<file path="src/rtl/multicycle_core.sv">
// Multi-cycle RV32I-subset core: one instruction at a time through a
// FETCH/DECODE/EXECUTE/MEM/WB FSM sharing a single valid/ready memory port.
module multicycle_core #(
  parameter int          ADDRESS_WIDTH = 16,
  parameter int          REG_COUNT     = 32,
  parameter logic [31:0] RESET_PC      = 32'h0
) (
  input  logic                     clk,
  input  logic                     rst,
  output logic                     mem_req,
  output logic                     mem_we,
  output logic [ADDRESS_WIDTH-1:0] mem_addr,
  output logic [31:0]              mem_wdata,
  input  logic [31:0]              mem_rdata,
  input  logic                     mem_ready,
  output logic [31:0]              a0,
  output logic                     trap,
  output logic [31:0]              instret
);
  localparam int RIW = $clog2(REG_COUNT);

  typedef enum logic [2:0] {FETCH, DECODE, EXECUTE, MEM, WB, TRAP} state_t;
  typedef enum logic [3:0] {
    OP_ADD, OP_SUB, OP_ADDI, OP_LUI, OP_LW, OP_SW, OP_BEQ, OP_BNE, OP_JAL, OP_ILL
  } op_t;

  state_t      state;
  logic [31:0] pc, ir, opa, opb, imm, aluout;
  logic [31:0] regs [REG_COUNT];

  op_t         op;
  logic [31:0] dimm;
  logic        uses_rd, uses_rs1, uses_rs2, bad_reg;
  logic [31:0] ea, tgt, pc4;
  logic        taken;

  // Decode is purely a function of IR, which is stable from DECODE to WB.
  always_comb begin
    op       = OP_ILL;
    dimm     = '0;
    uses_rd  = 1'b0;
    uses_rs1 = 1'b0;
    uses_rs2 = 1'b0;
    case (ir[6:0])
      7'b0110011: begin
        uses_rd = 1'b1; uses_rs1 = 1'b1; uses_rs2 = 1'b1;
        if (ir[14:12] == 3'b000 && ir[31:25] == 7'h00)      op = OP_ADD;
        else if (ir[14:12] == 3'b000 && ir[31:25] == 7'h20) op = OP_SUB;
      end
      7'b0010011: begin
        uses_rd = 1'b1; uses_rs1 = 1'b1;
        dimm = {{20{ir[31]}}, ir[31:20]};
        if (ir[14:12] == 3'b000) op = OP_ADDI;
      end
      7'b0110111: begin
        uses_rd = 1'b1;
        dimm = {ir[31:12], 12'b0};
        op = OP_LUI;
      end
      7'b0000011: begin
        uses_rd = 1'b1; uses_rs1 = 1'b1;
        dimm = {{20{ir[31]}}, ir[31:20]};
        if (ir[14:12] == 3'b010) op = OP_LW;
      end
      7'b0100011: begin
        uses_rs1 = 1'b1; uses_rs2 = 1'b1;
        dimm = {{20{ir[31]}}, ir[31:25], ir[11:7]};
        if (ir[14:12] == 3'b010) op = OP_SW;
      end
      7'b1100011: begin
        uses_rs1 = 1'b1; uses_rs2 = 1'b1;
        dimm = {{19{ir[31]}}, ir[31], ir[7], ir[30:25], ir[11:8], 1'b0};
        if (ir[14:12] == 3'b000)      op = OP_BEQ;
        else if (ir[14:12] == 3'b001) op = OP_BNE;
      end
      7'b1101111: begin
        uses_rd = 1'b1;
        dimm = {{11{ir[31]}}, ir[31], ir[19:12], ir[20], ir[30:21], 1'b0};
        op = OP_JAL;
      end
      default: op = OP_ILL;
    endcase
  end

  assign bad_reg = (uses_rd  && int'(ir[11:7])  >= REG_COUNT) ||
                   (uses_rs1 && int'(ir[19:15]) >= REG_COUNT) ||
                   (uses_rs2 && int'(ir[24:20]) >= REG_COUNT);

  assign ea    = opa + imm;
  assign tgt   = pc + imm;
  assign pc4   = pc + 32'd4;
  assign taken = (opa == opb) ^ (op == OP_BNE);

  always_ff @(posedge clk or negedge rst) begin
    if (!rst) begin
      state   <= FETCH;
      pc      <= RESET_PC;
      ir      <= '0;
      opa     <= '0;
      opb     <= '0;
      imm     <= '0;
      aluout  <= '0;
      mem_req <= 1'b0;
      trap    <= 1'b0;
      instret <= '0;
      for (int i = 0; i < REG_COUNT; i++) regs[i] <= '0;
    end else begin
      case (state)
        FETCH: begin
          // mem_req is 0 only on the first FETCH after reset.
          if (!mem_req) mem_req <= 1'b1;
          else if (mem_ready) begin
            ir      <= mem_rdata;
            mem_req <= 1'b0;
            state   <= DECODE;
          end
        end
        DECODE: begin
          if (op == OP_ILL || bad_reg) begin
            trap  <= 1'b1;
            state <= TRAP;
          end else begin
            opa   <= regs[ir[15 +: RIW]];
            opb   <= regs[ir[20 +: RIW]];
            imm   <= dimm;
            state <= EXECUTE;
          end
        end
        EXECUTE: begin
          case (op)
            OP_ADD:  begin aluout <= opa + opb; state <= WB; end
            OP_SUB:  begin aluout <= opa - opb; state <= WB; end
            OP_ADDI: begin aluout <= opa + imm; state <= WB; end
            OP_LUI:  begin aluout <= imm;       state <= WB; end
            OP_LW, OP_SW: begin
              if (ea[1:0] != 2'b00) begin
                trap  <= 1'b1;
                state <= TRAP;
              end else begin
                aluout  <= ea;
                mem_req <= 1'b1;
                state   <= MEM;
              end
            end
            OP_BEQ, OP_BNE: begin
              // A misaligned control target would break the aligned-fetch guarantee.
              if (taken && tgt[1:0] != 2'b00) begin
                trap  <= 1'b1;
                state <= TRAP;
              end else begin
                pc      <= taken ? tgt : pc4;
                instret <= instret + 32'd1;
                mem_req <= 1'b1;
                state   <= FETCH;
              end
            end
            OP_JAL: begin
              if (tgt[1:0] != 2'b00) begin
                trap  <= 1'b1;
                state <= TRAP;
              end else begin
                aluout <= pc4;
                pc     <= tgt;
                state  <= WB;
              end
            end
            default: begin
              trap  <= 1'b1;
              state <= TRAP;
            end
          endcase
        end
        MEM: begin
          if (mem_ready) begin
            if (op == OP_SW) begin
              // Request stays high: the next cycle is the following fetch.
              pc      <= pc4;
              instret <= instret + 32'd1;
              state   <= FETCH;
            end else begin
              aluout  <= mem_rdata;
              mem_req <= 1'b0;
              state   <= WB;
            end
          end
        end
        WB: begin
          if (ir[11:7] != 5'd0) regs[ir[7 +: RIW]] <= aluout;
          if (op != OP_JAL) pc <= pc4;
          instret <= instret + 32'd1;
          mem_req <= 1'b1;
          state   <= FETCH;
        end
        TRAP: state <= TRAP;
        default: state <= TRAP;
      endcase
    end
  end

  assign mem_addr  = (state == MEM) ? aluout[ADDRESS_WIDTH-1:0] : pc[ADDRESS_WIDTH-1:0];
  assign mem_we    = (state == MEM) && (op == OP_SW);
  assign mem_wdata = opb;
  assign a0        = regs[10];

endmodule

</file>
<file path="config.mk">
export PLATFORM = asap7
export DESIGN_NAME = multicycle_core
export DESIGN_NICKNAME = d
export VERILOG_FILES = /design/src/rtl/multicycle_core.sv
export SDC_FILE = /design/constraint.sdc
export NUM_CORES = 2
export LEC_CHECK = 0
export BUFFER_PORTS_ARGS = -buffer_cell BUFx4_ASAP7_75t_R
export CAP_MARGIN = 20
export CORE_UTILIZATION = 55
export CORNER = BC
export DETAILED_ROUTE_END_ITERATION = 12
export PLACE_DENSITY = 0.73
export SYNTH_ARGS = -nofsm -noshare
export SYNTH_HDL_FRONTEND = slang
export SYNTH_SLANG_ARGS = --single-unit
</file>
<file path="constraint.sdc">
# times in ps, capacitances in fF
create_clock -name clk -period 1050 [get_ports clk]
set_input_delay 105 -clock clk [delete_from_list [all_inputs] [get_ports clk]]
set_output_delay 105 -clock clk [all_outputs]
set_load 2 [all_outputs]
</file>
# After elaboration in Yosys (flattened, before gate mapping)
# Cells that the tools add are included.
totals:
  reg_bits: 1253
  wordCells: 192
  in_bits: 35
  out_inout_bits: 115
op_classes:
  muxes: 62
  bitwise_logic: 5
  n_lt_le_gt_ge: 4
  add_sub_neg: 6
  n_eq_ne: 44
  reduce_logical: 29
ops:
  columns: ["op", "count"]
  rows:
  - ["bitwise mux 1024 bit", 1]
  - ["two-way mux 32 bit", 19]
  - ["binary-select mux 32 bit (select 5 bit)", 2]
  - ["one-hot mux 32 bit (3 select lines)", 2]
  - ["one-hot mux 32 bit (6 select lines)", 1]
  - ["demux 32 bit (select 5 bit)", 1]
  - ["one-hot mux 32 bit (5 select lines)", 1]
  - ["one-hot mux 32 bit (2 select lines)", 2]
  - ["adder 32 bit", 3]
  - ["adder 32 x 1 -> 32 bit, second input constant", 1]
  - ["adder 32 x 3 -> 32 bit, second input constant", 1]
  - ["equality test 32 bit", 1]
  - ["subtractor 32 bit", 1]
  - ["equality test 7 x 6 -> 1 bit, second input constant", 4]
  - ["two-way mux 4 bit", 7]
  - ["one-hot mux 4 bit (7 select lines)", 1]
  - ["two-way mux 3 bit", 7]
  - ["greater-or-equal comparator 6 bit, second input constant", 3]
  - ["!= test 3 bit, second input constant", 6]
  - ["inverter 5 -> 6 bit", 3]
  - ["AND reduction 6 bit", 3]
  - ["equality test 4 x 3 -> 1 bit, second input constant", 4]
  - ["two-way mux 16 bit", 1]
  - ["!= test 2 bit, second input constant", 8]
  - ["36 further kinds", 67]

# Longest topological paths before layout
depth:
  word_depth: 11
  mapped_depth: 15
  mapped_depth_nobuf: 14

# Least setup slack after synthesis
# No wires, ideal clock.
synth_path:
  kind: "reg-to-reg"
  from: "register opa[5]"
  to: "register instret[28]"
  n_path_buf: 1
  setup_time_ps: 15.3
  setup_slack_ps: 678.4
  required_time_ps: 1034.7
  arrival_time_ps: 356.2
  period_less_slack_ps: 371.6
  stages_incl_launch_ff: 13
  cell_sequence: "DFFASRHQNx1 > BUFx2 > XNOR2x2 > AND2x2 > AND3x1 > AND5x1 > AND3x1 > XNOR2x2 > AO21x2 > OR5x1 > OR5x1 > OR3x1 > XNOR2x1"
synth_between:
  elab_chain_len: 5
synth_lines:
  columns: ["item", "line", "text"]
  rows:
  - ["start: declaration", "28", "logic [31:0] pc, ir, opa, opb, imm, aluout;"]
  - ["start signal: assignment", "123", "opa <= regs[ir[15 +: RIW]];"]
  - ["equality test 32 bit", "92", "assign taken = (opa == opb) ^ (op == OP_BNE);"]
  - ["bitwise XOR 1 bit", "92", null]
  - ["logical AND 1 bit", "147", "if (taken && tgt[1:0] != 2'b00) begin"]
  - ["!= test 2 bit (no source line)", null, null]
  - ["AND reduction 5 bit (no source line)", null, null]
  - ["end signal: assignment", "152", "instret <= instret + 32'd1;"]
  - ["end signal: assignment", "178", "instret <= instret + 32'd1;"]
  - ["end signal: assignment", "190", "instret <= instret + 32'd1;"]
  - ["end: declaration", "18", "output logic [31:0] instret"]
# No other way between the ends.
# A chain may end at the register's enable or synchronous reset.

# Worst setup path in the final report
layout_path:
  from: "register ir[16]"
  to: "register opa[18]"
layout_between:
  elab_chain_len: 4
layout_lines:
  columns: ["item", "line", "text"]
  rows:
  - ["start: declaration", "28", null]
  - ["start signal: assignment", "113", "ir <= mem_rdata;"]
  - ["inverter 5 -> 6 bit (implied by the code)", "123", null]
  - ["binary-select mux 32 bit (select 5 bit)", "123", null]
  - ["two-way mux 32 bit (implied by the code) (2 in a row)", "123", null]
# No other way between the ends. The select of a mux whose other input is x is not followed.

==> results.tsv <==
stage	metric	value	unit
synth	yosysSeqAreaShare	0.3720	
sta	tns	0	ps
sta	fmax	1776	MHz
placed_design	gp_congestion	0.6533	
route	ant_nets	0	
sta	maxSlewHeadroom	-0.1147	
floorplan	die_h	49.56	um
layout	filler_cell_count	11510	
status	failed_checks	slew limit	
clock_tree	cts_setup_buffers	0	
synth	synth_common_cells	1388 x NAND2x1, 1221 x DFFASRHQNx1, 1036 x OA211x2	
floorplan	row_count	175	
clock_tree	root_buffer	BUFx16f	
global_route	grt_pass1_wl	54560	um
hold_path	holdCritPathClass	input port to async pin	
clock_tree	cts_sinks	1221	
synth	post_synth.cell_area_avg	0.1302	sq um
synth	async_flop_share	1.000	
placed_design	dp_hpwl	24000	um
floorplan	ioPinCount	150	
clock_tree	hold_buffers	0	
floorplan	die-area	2456	sq um
sta	period_share	0.5364	
critical_path	rr_worst_depth	9	
clock_tree	cts_buffers	69	
sta	final-setup-viol-count	0	
critical_path	crit_type	flip-flop to flip-flop	
synth	synth_top_area_share	0.3720	
job	cap_violations	0	
power_and_ir_drop	peakVddDrop	0.005093	V
power_and_ir_drop	power.density	10490	nW/um^2
synth	synth_most_common_cell	NAND2x1	
clock_tree	cts_tree	built	
clock_tree	clk_latency	86	ps
layout	postLayoutCellArea	1309	sq um
sta	maxSlewViolCount	127	
sta	fin_ws	486.8	ps
global_route	globalRoute.totalOverflow	0	
route	vias_per_cell	9.455	
power_and_ir_drop	p_leak	722.9	nW
critical_path	worstSetupEndpoint	opa[18]$_DFFE_PN0P_	
critical_path	r2r_start	ir[16]$_DFFE_PN0P_	
placed_design	pre_cts_ws	557.2	ps
critical_path	crit_path_max_fanout	111	
clock_tree	htreeDepth	3	
synth	ys_warn_count	1	
route	dr.pass1.iters	6	
placed_design	place_area	1269	sq um
global_route	grt_pass1_vias	83110	
sta	worst_slew_pin_slew	356.7	ps
route	wl_per_cell	3.676	um
floorplan	start_util	0.5541	
synth	synth_top_area_cell	DFFASRHQNx1	
route	drcViolationCount	0	
route	via_count	100600	
sta	final.setup_skew	14.09	ps
synth	synth_area	1244	sq um
critical_path	crit_start	ir[16]$_DFFE_PN0P_	
clock_tree	clk_pin_slew	15	ps
layout	nets	10200	
clock_tree	cts.repair.resized	0	
route	routed_wl	39130	um
status	outcome	finished with violations	
critical_path	rrSetupSlack	487	ps
critical_path	crit_path_end_kind	flip-flop	
layout	layout-drive-gt1-share	0.3178	
synth	synth_area_leaders	DFFASRHQNx1 37%, NAND2x1 9.8%, OA211x2 9.7%, OA21x2 7.9%, BUFx2 5.7%	
critical_path	startpoint_type	flip-flop	
layout	antenna_cells	0	
sta	post-route-min-period	563.2	ps
synth	syn-instance-count	9560	
placed_design	port_buffers	149	
sta	rsz0062_at_grt	false	
floorplan	fp.dieW	49.56	um
critical_path	worstPathRequired	1125	ps
global_route	grt_usage	0.1837	
synth	synthFlopType	DFFASRHQNx1	
synth	synth.distinct_cells	48	
layout	syn2layout_area_growth	5.225	%
critical_path	cp.arrival	638	ps
clock_tree	cts.path.max_buffers	3	
critical_path	r2r-end	opa[18]$_DFFE_PN0P_	
sta	hold_viol_final	0	
route	detail_route.iter0.violations	3055	
synth	synth-seq-cells	1221	
global_route	grt_max_degree	131	
floorplan	core_area	2245	sq um
-- stage by stage --
step	cells	hold WS (ps)	util	total power, mW
finish	10640	23.08	0.5831	13.73
global route	10640	16.65	0.5831	13.95
CTS	10630	7.672	0.5817	13.44
detailed placement	10520	39.06	0.5650	11.80
global placement	10510	38.35	0.5648	11.72
floorplan	10780	37.30	-	10.53
-- critical path, stage by stage (launching register included) --
cell	delay, ps
DFFASRHQNx1	57
BUFx6f	28
BUFx3	82
BUFx6f	44
OA211x2	61
OR3x1	22
OA211x2	28
OR3x1	29
AND3x1	17
AO21x1	16
-- flip-flops by register name, summed over array words and instances (netlist names) --
signal and flops:
state 3, ir 32, instret 32, a0 32
mem_wdata 32, pc 32, aluout 32, mem_req 1
opa 32, imm 32, regs 960, trap 1
-- cell usage in the layout, fill, tap and decap left out, drive strengths merged, types with 133 or more instances in the layout --
cell type / n
AND2: 257
AND3: 276
AO21: 694
AOI21: 254
BUF: 396
DFFASRHQN: 1221
INV: 674
NAND2: 1388
NOR2: 223
OA21: 962
OA211: 1036
OR2: 133
OR3: 702
TIEHI: 1221
XNOR2: 145
-- how the worst min path moves through the flow --
stage | startpoint | endpoint | slack (ps) | cells past startpoint
2_1_floorplan | aluout[24]$_DFFE_PN0P_ | aluout[24]$_DFFE_PN0P_ | 37 | 1
3_3_place_gp | aluout[24]$_DFFE_PN0P_ | aluout[24]$_DFFE_PN0P_ | 38 | 1
3_5_place_dp | aluout[24]$_DFFE_PN0P_ | aluout[24]$_DFFE_PN0P_ | 39 | 1
4_1_cts | rst | pc[19]$_DFFE_PN0P_ | 8 | 1
5_1_grt | rst | pc[19]$_DFFE_PN0P_ | 17 | 1
6_report | rst | pc[19]$_DFFE_PN0P_ | 23 | 1
-- cell type report --
cell class	instances	area, sq um	share of cell area
clock inverter	23	4.374	0.003341
multi-input combinational	6686	680.6	0.5198
sequential	1221	462.9	0.3535
tie	1221	53.41	0.04079
clock buffer	95	33.02	0.02522
inverter	659	29.01	0.02216
tap	438	12.77	0.009755
timing repair buffer	301	33.21	0.02537
-- per-layer routing --
metal	wire length, um	GRT usage	vias to the layer above
M5	1621	0.04645	46
M3	18740	0.3710	10830
M2	11140	0.4067	55910
M6	29	0	8
M1	-	-	32920
M7	31	0.001014	-
M4	7568	0.07942	923
-- power breakdown --
group | internal [mW] | switching [mW] | leakage, nW
registers | 2.67 | 0.924 | 134
clock network | 0.957 | 0.695 | 36.2
logic | 4.25 | 4.23 | 553
-- kinds of logic after synthesis --
group | synth area share
xor gates and xnor gates | 0.03227
DFF | 0.3720
buffers and inverters | 0.08171
adders and majority gates | 0.01321
other | 0.00003515
AOI/OAI and AO/OA | 0.2828
and+or+nand+nor | 0.2180
Note: power is estimated with default switching activity, not from simulation.
